$ cat config.mk
export PLATFORM = asap7
export DESIGN_NAME = stream_argmax_comparator
export DESIGN_NICKNAME = d
export VERILOG_FILES = /design/src/rtl/stream_argmax_comparator.sv
export SDC_FILE = /design/constraint.sdc
export NUM_CORES = 1
export LEC_CHECK = 0
export ABC_AREA = 0
export BUFFER_PORTS_ARGS = -buffer_cell BUFx2_ASAP7_75t_R
export CAP_MARGIN = 20
export CORE_MARGIN = 1.2
export CORE_UTILIZATION = 40
export CORNER = BC
export DETAILED_ROUTE_END_ITERATION = 7
export GPL_TIMING_DRIVEN = 1
export HOLD_SLACK_MARGIN = 2.0
export MAX_ROUTING_LAYER = M5
export PLACE_DENSITY = 0.71
export SLEW_MARGIN = 40
export SYNTH_ARGS = -nofsm -noshare
export SYNTH_HDL_FRONTEND = slang
export SYNTH_SLANG_ARGS = --single-unit
$ cat constraint.sdc
# times in ps, capacitances in fF
create_clock -name Clock -period 410 [get_ports Clock]
set_input_delay 123 -clock Clock [delete_from_list [all_inputs] [get_ports Clock]]
set_output_delay 123 -clock Clock [all_outputs]
set_load 5 [all_outputs]
$ cat src/rtl/stream_argmax_comparator.sv
// Streaming argmax: tracks the largest beat of a vector, its position and the beat count.
// Ports: Clock/ResetN (sync, active-low), InValid/InReady/DataIn/InLast in, OutValid/OutReady/MaxData/MaxIndex/Count/Overflow out.
// Optional macro ARGMAX_TIE_LAST_EN: equal beats replace the max, so the last occurrence wins.
module stream_argmax_comparator #(
  parameter int WIDTH          = 8,
  parameter bit TwosComplement = 1'b1,
  parameter int INDEX_WIDTH    = 4
) (
  input  logic                   Clock,
  input  logic                   ResetN,
  input  logic                   InValid,
  output logic                   InReady,
  input  logic [WIDTH-1:0]       DataIn,
  input  logic                   InLast,
  output logic                   OutValid,
  input  logic                   OutReady,
  output logic [WIDTH-1:0]       MaxData,
  output logic [INDEX_WIDTH-1:0] MaxIndex,
  output logic [INDEX_WIDTH-1:0] Count,
  output logic                   Overflow
);

  typedef enum logic [1:0] {
    EMPTY = 2'd0,
    ACCUM = 2'd1,
    HOLD  = 2'd2
  } state_e;

  localparam logic [INDEX_WIDTH-1:0] SAT = '1;

  state_e                 state_q, state_d;
  logic [WIDTH-1:0]       max_q, max_d;
  logic [INDEX_WIDTH-1:0] idx_q, idx_d;
  logic [INDEX_WIDTH-1:0] cnt_q, cnt_d;
  logic [INDEX_WIDTH-1:0] pos_q, pos_d;
  logic                   full_q, full_d;
  logic                   ovf_q, ovf_d;

  logic accept;
  logic gt;
  logic eq;
  logic take;

  assign accept = InValid && (state_q != HOLD);
  assign eq     = (DataIn == max_q);

  if (TwosComplement) begin : g_signed
    assign gt = $signed(DataIn) > $signed(max_q);
  end else begin : g_unsigned
    assign gt = DataIn > max_q;
  end

`ifdef ARGMAX_TIE_LAST_EN
  assign take = gt || eq;
`else
  assign take = gt;
`endif

  always_ff @(posedge Clock) begin
    if (!ResetN) begin
      state_q <= EMPTY;
    end else begin
      state_q <= state_d;
    end
  end

  always_comb begin
    state_d = state_q;
    unique case (state_q)
      EMPTY, ACCUM: begin
        if (accept) state_d = InLast ? HOLD : ACCUM;
      end
      HOLD: begin
        if (OutReady) state_d = EMPTY;
      end
      default: state_d = EMPTY;
    endcase
  end

  always_comb begin
    InReady  = (state_q != HOLD);
    OutValid = (state_q == HOLD);
  end

  // full_q marks that the saturated position is already occupied,
  // so only a beat beyond 2^INDEX_WIDTH flags Overflow.
  always_comb begin
    max_d  = max_q;
    idx_d  = idx_q;
    cnt_d  = cnt_q;
    pos_d  = pos_q;
    full_d = full_q;
    ovf_d  = ovf_q;
    if (accept) begin
      if (state_q == EMPTY) begin
        max_d = DataIn;
        idx_d = '0;
      end else if (take) begin
        max_d = DataIn;
        idx_d = pos_q;
      end
      pos_d  = (pos_q == SAT) ? SAT : pos_q + 1'b1;
      cnt_d  = (cnt_q == SAT) ? SAT : cnt_q + 1'b1;
      full_d = full_q | (pos_q == SAT);
      ovf_d  = ovf_q | full_q;
    end else if ((state_q == HOLD) && OutReady) begin
      cnt_d  = '0;
      pos_d  = '0;
      full_d = 1'b0;
      ovf_d  = 1'b0;
    end
  end

  always_ff @(posedge Clock) begin
    if (!ResetN) begin
      max_q  <= '0;
      idx_q  <= '0;
      cnt_q  <= '0;
      pos_q  <= '0;
      full_q <= 1'b0;
      ovf_q  <= 1'b0;
    end else begin
      max_q  <= max_d;
      idx_q  <= idx_d;
      cnt_q  <= cnt_d;
      pos_q  <= pos_d;
      full_q <= full_d;
      ovf_q  <= ovf_d;
    end
  end

  assign MaxData  = max_q;
  assign MaxIndex = idx_q;
  assign Count    = cnt_q;
  assign Overflow = ovf_q;

endmodule

==> results of run 1 <==
-- logic make-up after synthesis --
group | after synthesis
AOI/OAI and AO/OA | 52
xor gates and xnor gates | 6
adders and majority gates | 2
buffers and inverters | 30
DFF | 24
and+or+nand+nor | 51
-- layout make-up --
type | instances | area [um^2] | share of cell area, %
Multi-Input combinational cell | 111 | 11.63 | 49.11
Sequential cell | 24 | 6.998 | 29.54
Timing Repair Buffer | 31 | 2.260 | 9.538
Tap cell | 50 | 1.458 | 6.154
Clock buffer | 3 | 0.2187 | 0.9231
Inverter | 24 | 1.050 | 4.431
Clock inverter | 1 | 0.07290 | 0.3077
-- sequential cells by signal (all words and copies together) (netlist names) --
| signal | count |
|---|---|
| pos_q | 4 |
| Count | 4 |
| full_q | 1 |
| MaxData | 8 |
| MaxIndex | 4 |
| state_q | 2 |
| Overflow | 1 |
-- routing by layer --
layer / share of wire [%] / global-route usage, % / up-vias
M5: 6.6 / 2.849 / 0
M2: 44 / 11.17 / 720
M1: - / - / 607
M6: 0 / - / 0
M4: 5.5 / 1.096 / 25
M3: 44 / 9.293 / 61
M7: 0 / - / -
-- path summary, 6_finish.rpt --
kind / from / cells past startpoint / slack, ps / end
worst min register to register: pos_q[3]$_SDFFE_PN0P_ / 1 / 44 / pos_q[3]$_SDFFE_PN0P_
worst max register to register: MaxData[7]$_SDFFE_PN0P_ / 6 / 181 / MaxData[6]$_SDFFE_PN0P_
worst max-delay path: state_q[1]$_SDFFE_PN0P_ / 4 / 120 / InReady
worst min-delay path: pos_q[3]$_SDFFE_PN0P_ / 1 / 44 / pos_q[3]$_SDFFE_PN0P_
-- critical path: cells and delay by family, from the launching register on --
kind	cells	cell delay [ps]
buffers and inverters	3	51
AND/OR/NAND/NOR	1	23
flip-flops	1	55
-- Yosys cell counts (all sizes together) --
master and instances:
DFFHQN 24, AO32 1, NOR2 7, AO22 1
AOI22 2, OR2 14, AOI21 4, OR4 2
OAI22 1, AND4 1, XNOR2 1, OA21 26
AND3 4, NAND2 4, AO21 11, OA211 3
OR3 6, MAJ 2, BUF 6, AND5 2
XOR2 5, AND2 11, INV 24, OAI21 3
-- power groups by stage --
stage                     Combinational [mW]  Sequential (mW)  Clock [mW]
after floorplan                       0.0583            0.104           0
after global placement                0.0672            0.105           0
after detailed placement              0.0672            0.105           0
after CTS                             0.0674            0.102      0.0403
after global routing                  0.0701            0.103      0.0431
final                                 0.0670            0.102      0.0397
-- metrics by stage --
step	power, mW	cells	cell area [um^2]	worst slack, ps
after CTS	0.2097	244	23.69	119.9
final	0.2087	244	23.69	120.3
after global routing	0.2158	244	23.69	112.7
after detailed placement	0.1725	240	23.40	90.05
after global placement	0.1726	240	23.40	89.62
after floorplan	0.1622	165	20.27	130.0
==> summary.md, run 1 <==
### Run status
- result of the run: complete, no violations

### STA
- actual transition at the worst max-transition pin: 65.15 ps
- fin crit share: 70.65%
- setup repair after global routing missed its margin: no
- number of failing hold endpoints at the final stage: 0
- worst hold-check slack: 44.18 ps
- Final Skew: 3.944 ps
- pins over their slew limit: 0
- max-slew headroom at the worst pin: 79.64%
- maximum achievable frequency: 3.452 GHz
- Final Setup Violations: 0
- Total Neg Setup Slack: 0 ps
- post-layout minimum cycle time: 289.7 ps

### Clock tree
- clock slew at the register clock pins of the worst setup and hold paths: 32 ps
- CTS tree: done
- post-cts hold buffer count: 0
- setup fix buffers added after clock tree synthesis: 0
- CTS sink count: 24
- deepest clock path buffer count: 2
- root buffer selected by CTS: BUFx2
- Inserted Clock Buffers: 3
- clock network latency to the later pin of the worst-skew pair: 37 ps
- # resized after CTS: 0
- CTS H-tree depth: 1

### Final layout
- fillcell total: 280
- antenna diode count: 0
- final core area utilization: 49.62%
- signed area change from the synthesized netlist to the final layout: 16.91%
- share of final-layout standard cells stronger than drive strength 1: 52.06%
- most common cell after layout, fill and taps aside: BUFx2
- post-layout net count: 208
- top library cells by usage in the layout, fill and taps aside: BUFx2, OA21x2, DFFHQNx1, INVx1, OR2x2

### Place
- Final Wtd Congestion: 0.5144
- dpl hpwl: 275.3 um
- input/output buffers: 31

### Yosys
- cell taking the most area after synthesis: DFFHQNx1
- post-synthesis register bit count: 24
- post-synthesis adder-cell area fraction: 1.295%
- count of cell types in the netlist: 26
- main combinational cell family by area after synthesis: compound AO/OA/AOI/OAI gates
- simple-gate portion of the synthesized area: 24.24%
- share of the synthesized area in compound gates (AO/OA/AOI/OAI): 27.12%
- synthesized instance count: 165
- share of the synthesized area in the top cell type: 34.53%
- per-instance average area after synthesis: 0.1228 um^2
- post-synthesis instance area: 20.27 um^2
- biggest area contributors in the synthesized netlist: DFFHQNx1, OA21x2, OR2x2
- post-synthesis net count: 178
- fraction of synthesized cell area in xor and xnor cells: 4.748%
- sequential area share after synthesis: 34.53%
- Ys Warns: 1

### Setup path
- Setup crit start kind: flip-flop
- dominant cell type by count on the critical path: INVx1
- Critical Path Max Stage Delay: 55 ps
- Slowest-stage cell, CP: DFFHQNx1
- critical path required time: 287 ps
- element type at the critical path end: output port
- CP max FO: 6
- signal arrival time at the worst endpoint: 167 ps
- type of the worst setup path: flip-flop to output port
- series of cell instances along the critical path: INVx1 > AND2x2 > INVx1 > BUFx2

### Floorplanning
- chip width: 9.517 um
- standard-cell row count: 25
- starting utilization of the core area: 42.44%
- IO Count: 32
- area enclosed by the die boundary: 90.57 um^2
- placeable core area: 47.75 um^2
- y dimension of the die: 9.517 um

### Route
- total iterations of the first detailed-routing run: 2
- Post-DRT Antenna Nets: 0
- overall via count from detail_route: 1413
- detail-routed via count per cell: 5.791
- DRC Markers: 0
- violation count after the first detailed-routing iteration: 17
- total length of routed M3 wires: 152 um
- M4 Wirelength: 19 um
- wl on M2: 151 um
- wire length per cell: 1.422 um
- sum of routed wire length over all layers: 347 um

### Pwr
- switching power: 0.06783 mW
- clock group share of total power: 19.0%
- sequential cell fraction of total power: 48.9%
- sw frac: 32.51%
- worst vdd rail ir drop: 1577 uV
- internal power contribution: 0.1408 mW
- cell leakage power: 15.01 nW
- combinational cell fraction of total power: 32.1%
- power per standard cell area: 8807 nW/um^2

### Global routing
- vias in the first global route: 1364
- largest net degree at the start of global routing: 22
- global-route wire length before repair: 576 um
- Overall Global Routing Usage: 6.487%
- grt ovf: 0

### Job
- maxcap violations: 0

### Hold path
- hold crit path type: flip-flop to flip-flop

(Power assumes the default switching activity.)
==> run 2: changes to the inputs <==
- clock period: 410 -> 290 ps (I/O delays scaled with it)
==> run 2 against run 1 <==
  * Die area is the same
  * Core utilization grew 0.21 points
  * Power grew 40%
  * Clock skew shrank 1.1 ps
  * Design area grew 0.43%
  * Worst setup slack lost 83 ps
  * Final cell count grew 0.41%
  * Clock-buffer cell count is the same
  * Highest routed layer unchanged
  * Hold slack lost 0.35 ps
  * Non-clock buffer count grew 2
  * Via count shrank 2.1%
  * Largest power group unchanged
==> summary.md, run 2 (synthesis gave the netlist of run 1 again) <==
### Floorplanning
- chip width: 9.517 um, unchanged
- y dimension of the die: 9.517 um, unchanged
- IO Count: 32, unchanged
- starting utilization of the core area: 42.44%, unchanged
- area enclosed by the die boundary: 90.57 um^2, unchanged
- standard-cell row count: 25, unchanged
- placeable core area: 47.75 um^2, unchanged

### Final layout
- final core area utilization: 49.83%, +0.21 points
- most common cell after layout, fill and taps aside: BUFx2
- footprint of the flip-flops and latches: 6.998 um^2, unchanged
- max FFs per register: 8, unchanged
- share of final-layout standard cells stronger than drive strength 1: 52.31%, +0.25 points
- post-layout net count: 210, +0.96%
- antenna diode count: 0, unchanged
- final instance area: 23.79 um^2, +0.43%
- area of the multi-input gates: 11.63 um^2, unchanged
- fillcell total: 290, +3.6%
- top library cells by usage in the layout, fill and taps aside: BUFx2, OA21x2, DFFHQNx1, INVx1, OR2x2
- signed area change from the synthesized netlist to the final layout: 17.41%
- fin cells: 245, +0.41%

### Global routing
- vias in the first global route: 1317, -3.4%
- global-route wire length before repair: 565 um, -1.9%
- grt ovf: 0, unchanged
- largest net degree at the start of global routing: 22, unchanged
- Overall Global Routing Usage: 6.368%, -0.12 points

### Place
- dpl hpwl: 271.8 um, -1.3%
- Worst Setup Slack post-DPL: 21.37 ps, -68.68 ps
- area after detailed placement: 23.58 um^2, +0.75%
- number of placed cells counting well taps: 242, +0.83%
- input/output buffers: 31, unchanged
- Final Wtd Congestion: 0.5110, -0.66%

### Clock tree
- Inserted Clock Buffers: 3, unchanged
- root buffer selected by CTS: BUFx2
- CTS tree: done
- # resized after CTS: 0, unchanged
- post-cts hold buffer count: 0, unchanged
- CTS H-tree depth: 1, unchanged
- deepest clock path buffer count: 2, unchanged
- CTS sink count: 24, unchanged
- setup fix buffers added after clock tree synthesis: 0, unchanged
- clock network latency to the later pin of the worst-skew pair: 36 ps, about the same
- clock slew at the register clock pins of the worst setup and hold paths: 29 ps, -3 ps

### Pwr
- sw frac: 32.13%, -0.38 points
- switching power: 0.09389 mW, +38%
- combinational cell fraction of total power: 32.9%, +0.8 points
- clock group share of total power: 17.8%, -1.2 points
- total chip power: 0.2922 mW, +40%
- internal power contribution: 0.1983 mW, +41%
- sequential cell fraction of total power: 49.3%, +0.4 points
- worst vdd rail ir drop: 2223 uV, +41%
- cell leakage power: 15.09 nW, +0.56%
- power per standard cell area: 12280 nW/um^2, +39%

### Setup path
- cell class contributing the biggest share of worst-path delay: flip-flops
- series of cell instances along the critical path: INVx1 > AND2x2 > INVx1 > BUFx2
- worst path bufs/invs: 3, unchanged
- critical path required time: 203 ps, -84 ps
- element type at the critical path end: output port
- Setup crit start kind: flip-flop
- CP max FO: 6, unchanged
- signal arrival time at the worst endpoint: 165 ps, about the same
- Critical Path Max Stage Delay: 54 ps, about the same
- Slowest-stage cell, CP: DFFHQNx1
- type of the worst setup path: flip-flop to output port
- dominant cell type by count on the critical path: INVx1
- R2R setup slack: 77 ps, -103 ps

### STA
- Final Setup Violations: 0, unchanged
- maximum achievable frequency: 3.963 GHz
- post-layout minimum cycle time: 252.3 ps
- setup repair after global routing missed its margin: no
- worst hold-check slack: 43.83 ps, -0.3507 ps
- Total Neg Setup Slack: 0 ps, unchanged
- Final Skew: 2.800 ps, -1.144 ps
- final setup margin: 37.66 ps, -82.66 ps
- actual transition at the worst max-transition pin: 63.24 ps, -1.910 ps
- max-slew headroom at the worst pin: 80.24%, +0.60 points
- number of failing hold endpoints at the final stage: 0, unchanged
- pins over their slew limit: 0, unchanged
- fin crit share: 87.01%

### Route
- wire length per cell: 1.408 um, -0.98%
- violation count after the first detailed-routing iteration: 25, +8
- Post-DRT Antenna Nets: 0, unchanged
- sum of routed wire length over all layers: 345 um, -0.58%
- total iterations of the first detailed-routing run: 3, +1
- overall via count from detail_route: 1384, -2.1%
- DRC Markers: 0, unchanged
- detail-routed via count per cell: 5.649, -2.5%

### Hold path
- hold crit path type: flip-flop to flip-flop

### Run status
- result of the run: complete, no violations

### Job
- maxcap violations: 0, unchanged

-- run 2: cell count changes in the layout (fill, tap and decap cells not counted) --
cell   previous run  this run
INVx3             1         0
BUFx3             0         2
-- run 2: final timing paths --
kind         cells past startpoint                      end                     from
min reg2reg                      1    pos_q[3]$_SDFFE_PN0P_    pos_q[3]$_SDFFE_PN0P_
max reg2reg                      6  MaxData[5]$_SDFFE_PN0P_  MaxData[7]$_SDFFE_PN0P_
min                              1    pos_q[3]$_SDFFE_PN0P_    pos_q[3]$_SDFFE_PN0P_
max                              4                  InReady  state_q[1]$_SDFFE_PN0P_
-- run 2: worst register-to-register path: cells and delay by family (launching register included) --
family	cells	stage delay (ps)
xor+xnor	1	32
flops	1	54
compound gates	3	66
simple gates	2	57
-- run 2: metal layers --
layer | part of all wire, % | routed length [um] | track usage, %
M2 | 41 | 143 | 10.33
M7 | 0 | 0 | -
M4 | 4.6 | 16 | 1.370
M6 | 0 | 0 | -
M3 | 46 | 160 | 9.363
M5 | 7.0 | 24 | 2.896
-- run 2: final cells by class --
type                            count  share of cell area, %
Timing Repair Buffer               33                  10.23
Clock buffer                        3                 0.9191
Sequential cell                    24                  29.41
Multi-Input combinational cell    111                  48.90
Inverter                           24                  4.412
Tap cell                           50                  6.127
-- run 2: power by group through the flow --
stage          sequential [mW]  combinational (mW)  clock [mW]
2_1_floorplan            0.147              0.0824           0
3_3_place_gp             0.149              0.0964           0
3_5_place_dp             0.149              0.0969           0
4_1_cts                  0.144              0.0970      0.0522
5_1_grt                  0.145               0.100      0.0547
6_report                 0.144              0.0962      0.0521
==> run 3: changes to the inputs <==
- CELL_PAD_IN_SITES_DETAIL_PLACEMENT: default -> 2
- CELL_PAD_IN_SITES_GLOBAL_PLACEMENT: default -> 2
- CORE_UTILIZATION: 40 -> 35
- PLACE_DENSITY: 0.71 -> 0.89
==> run 3 against run 2 <==
  * Power rose by 0.60%
  * Largest power group unchanged
  * Maximum frequency fell by 1.4%
  * Clock power rose by 1%
==> summary.md, run 3 (synthesis gave the netlist of run 1 again) <==
### Run status
- result of the run: complete, no violations

### Clock tree
- CTS sink count: 24, unchanged
- CTS tree: done
- # resized after CTS: 0, unchanged
- Inserted Clock Buffers: 3, unchanged
- post-cts hold buffer count: 0, unchanged
- clock network latency to the later pin of the worst-skew pair: 36 ps, about the same
- clock slew at the register clock pins of the worst setup and hold paths: 29 ps, about the same
- setup fix buffers added after clock tree synthesis: 0, unchanged
- root buffer selected by CTS: BUFx2
- CTS H-tree depth: 1, unchanged
- deepest clock path buffer count: 2, unchanged

### STA
- number of failing hold endpoints at the final stage: 0, unchanged
- pins over their slew limit: 0, unchanged
- Total Neg Setup Slack: 0 ps, unchanged
- Final Skew: 2.777 ps, -0.02381 ps
- fin crit share: 88.29%, +1.3 points
- actual transition at the worst max-transition pin: 70.78 ps, +7.548 ps
- maximum achievable frequency: 3.906 GHz, -1.4%
- max-slew headroom at the worst pin: 77.88%, -2.4 points
- Final Setup Violations: 0, unchanged
- setup repair after global routing missed its margin: no
- post-layout minimum cycle time: 256.0 ps, +3.704 ps

### Hold path
- Hold Path Cell Cnt: 1, unchanged
- hold crit path type: flip-flop to flip-flop

### Route
- wire length per cell: 1.767 um, +25%
- total iterations of the first detailed-routing run: 2, -1
- violation count after the first detailed-routing iteration: 32, +28%
- Post-DRT Antenna Nets: 0, unchanged
- overall via count from detail_route: 1488, +7.5%
- detail-routed via count per cell: 5.976, +5.8%
- sum of routed wire length over all layers: 440 um, +28%
- DRC Markers: 0, unchanged

### Pwr
- cell leakage power: 15.10 nW, about the same
- worst vdd rail ir drop: 2257 uV, +1.5%
- power per standard cell area: 12290 nW/um^2, +0.11%

### Setup path
- signal arrival time at the worst endpoint: 169 ps, +4 ps
- type of the worst setup path: flip-flop to output port
- Setup crit start kind: flip-flop
- critical path required time: 203 ps, about the same
- element type at the critical path end: output port
- CP max FO: 6, unchanged
- FF-to-FF path depth: 6, unchanged

### Final layout
- top library cells by usage in the layout, fill and taps aside: BUFx2, OA21x2, DFFHQNx1, INVx1, OR2x2
- fin cells: 249, +1.6%
- signed area change from the synthesized netlist to the final layout: 17.99%
- post-layout net count: 210, unchanged
- max FFs per register: 8, unchanged
- antenna diode count: 0, unchanged
- share of final-layout standard cells stronger than drive strength 1: 52.31%, unchanged
- most common cell after layout, fill and taps aside: BUFx2

### Floorplanning
- placeable core area: 55.11 um^2, +15%
- IO Count: 32, unchanged
- standard-cell row count: 27, +8.0%
- chip width: 10.01 um, +5.2%
- y dimension of the die: 10.01 um, +5.2%
- area enclosed by the die boundary: 100.2 um^2, +11%
- starting utilization of the core area: 36.77%, -5.7 points

### Global routing
- largest net degree at the start of global routing: 21, -4.5%
- grt ovf: 0, unchanged
- global-route wire length before repair: 724 um, +28%
- vias in the first global route: 1572, +19%
- Overall Global Routing Usage: 7.338%, +0.97 points

### Job
- maxcap violations: 0, unchanged

### Place
- number of placed cells counting well taps: 246, +1.7%
- input/output buffers: 31, unchanged
- dpl hpwl: 355 um, +31%
- Final Wtd Congestion: 0.5590, +9.4%

## run 3: layout make-up
class,instances,area (um^2)
tap,54,1.575
fill,377,31.20
clock buffer,3,0.2187
multi-input combinational,111,11.63
inverter,24,1.050
timing repair buffer,33,2.435
sequential,24,6.998
## run 3: through the flow
step	worst slack [ps]	power (mW)	area (um^2)	hold WS, ps	util, %
after floorplan	46.05	0.2293	20.27	40.74	-
after global placement	22.62	0.2449	23.69	42.80	42.99
after detailed placement	19.98	0.2471	23.69	43.26	42.99
after CTS	32.58	0.2967	23.91	44.64	43.39
after global routing	23.92	0.3039	23.91	47.32	43.39
final	33.96	0.2940	23.91	44.34	43.39
## run 3: path summary, 6_finish.rpt
| kind | end | slack, ps | from |
|---|---|---|---|
| setup / recovery | InReady | 34 | state_q[1]$_SDFFE_PN0P_ |
| hold / removal | pos_q[3]$_SDFFE_PN0P_ | 44 | pos_q[3]$_SDFFE_PN0P_ |
| setup reg to reg | MaxData[6]$_SDFFE_PN0P_ | 75 | MaxData[7]$_SDFFE_PN0P_ |
| hold reg to reg | pos_q[3]$_SDFFE_PN0P_ | 44 | pos_q[3]$_SDFFE_PN0P_ |
## run 3: routing by layer
metal  global-route usage, %  wire length, um  vias to the layer above
M1                         -                -                      610
M2                     10.80              159                      793
M3                     12.07              225                       57
M4                     1.989               28                       28
M5                     2.486               26                        0
M6                         -                0                        0
M7                         -                0                        -
## run 3: critical path: stages, from the launching register on
cell and delay [ps]:
DFFHQNx1 55, INVx1 16, AND2x2 24, INVx1 14, BUFx2 23
## run 3: power by group
part / leakage [nW] / internal (mW) / switching (mW)
Clock: 0.130 / 0.0143 / 0.0383
Combinational: 11.1 / 0.0493 / 0.0479
Sequential: 3.90 / 0.135 / 0.00961
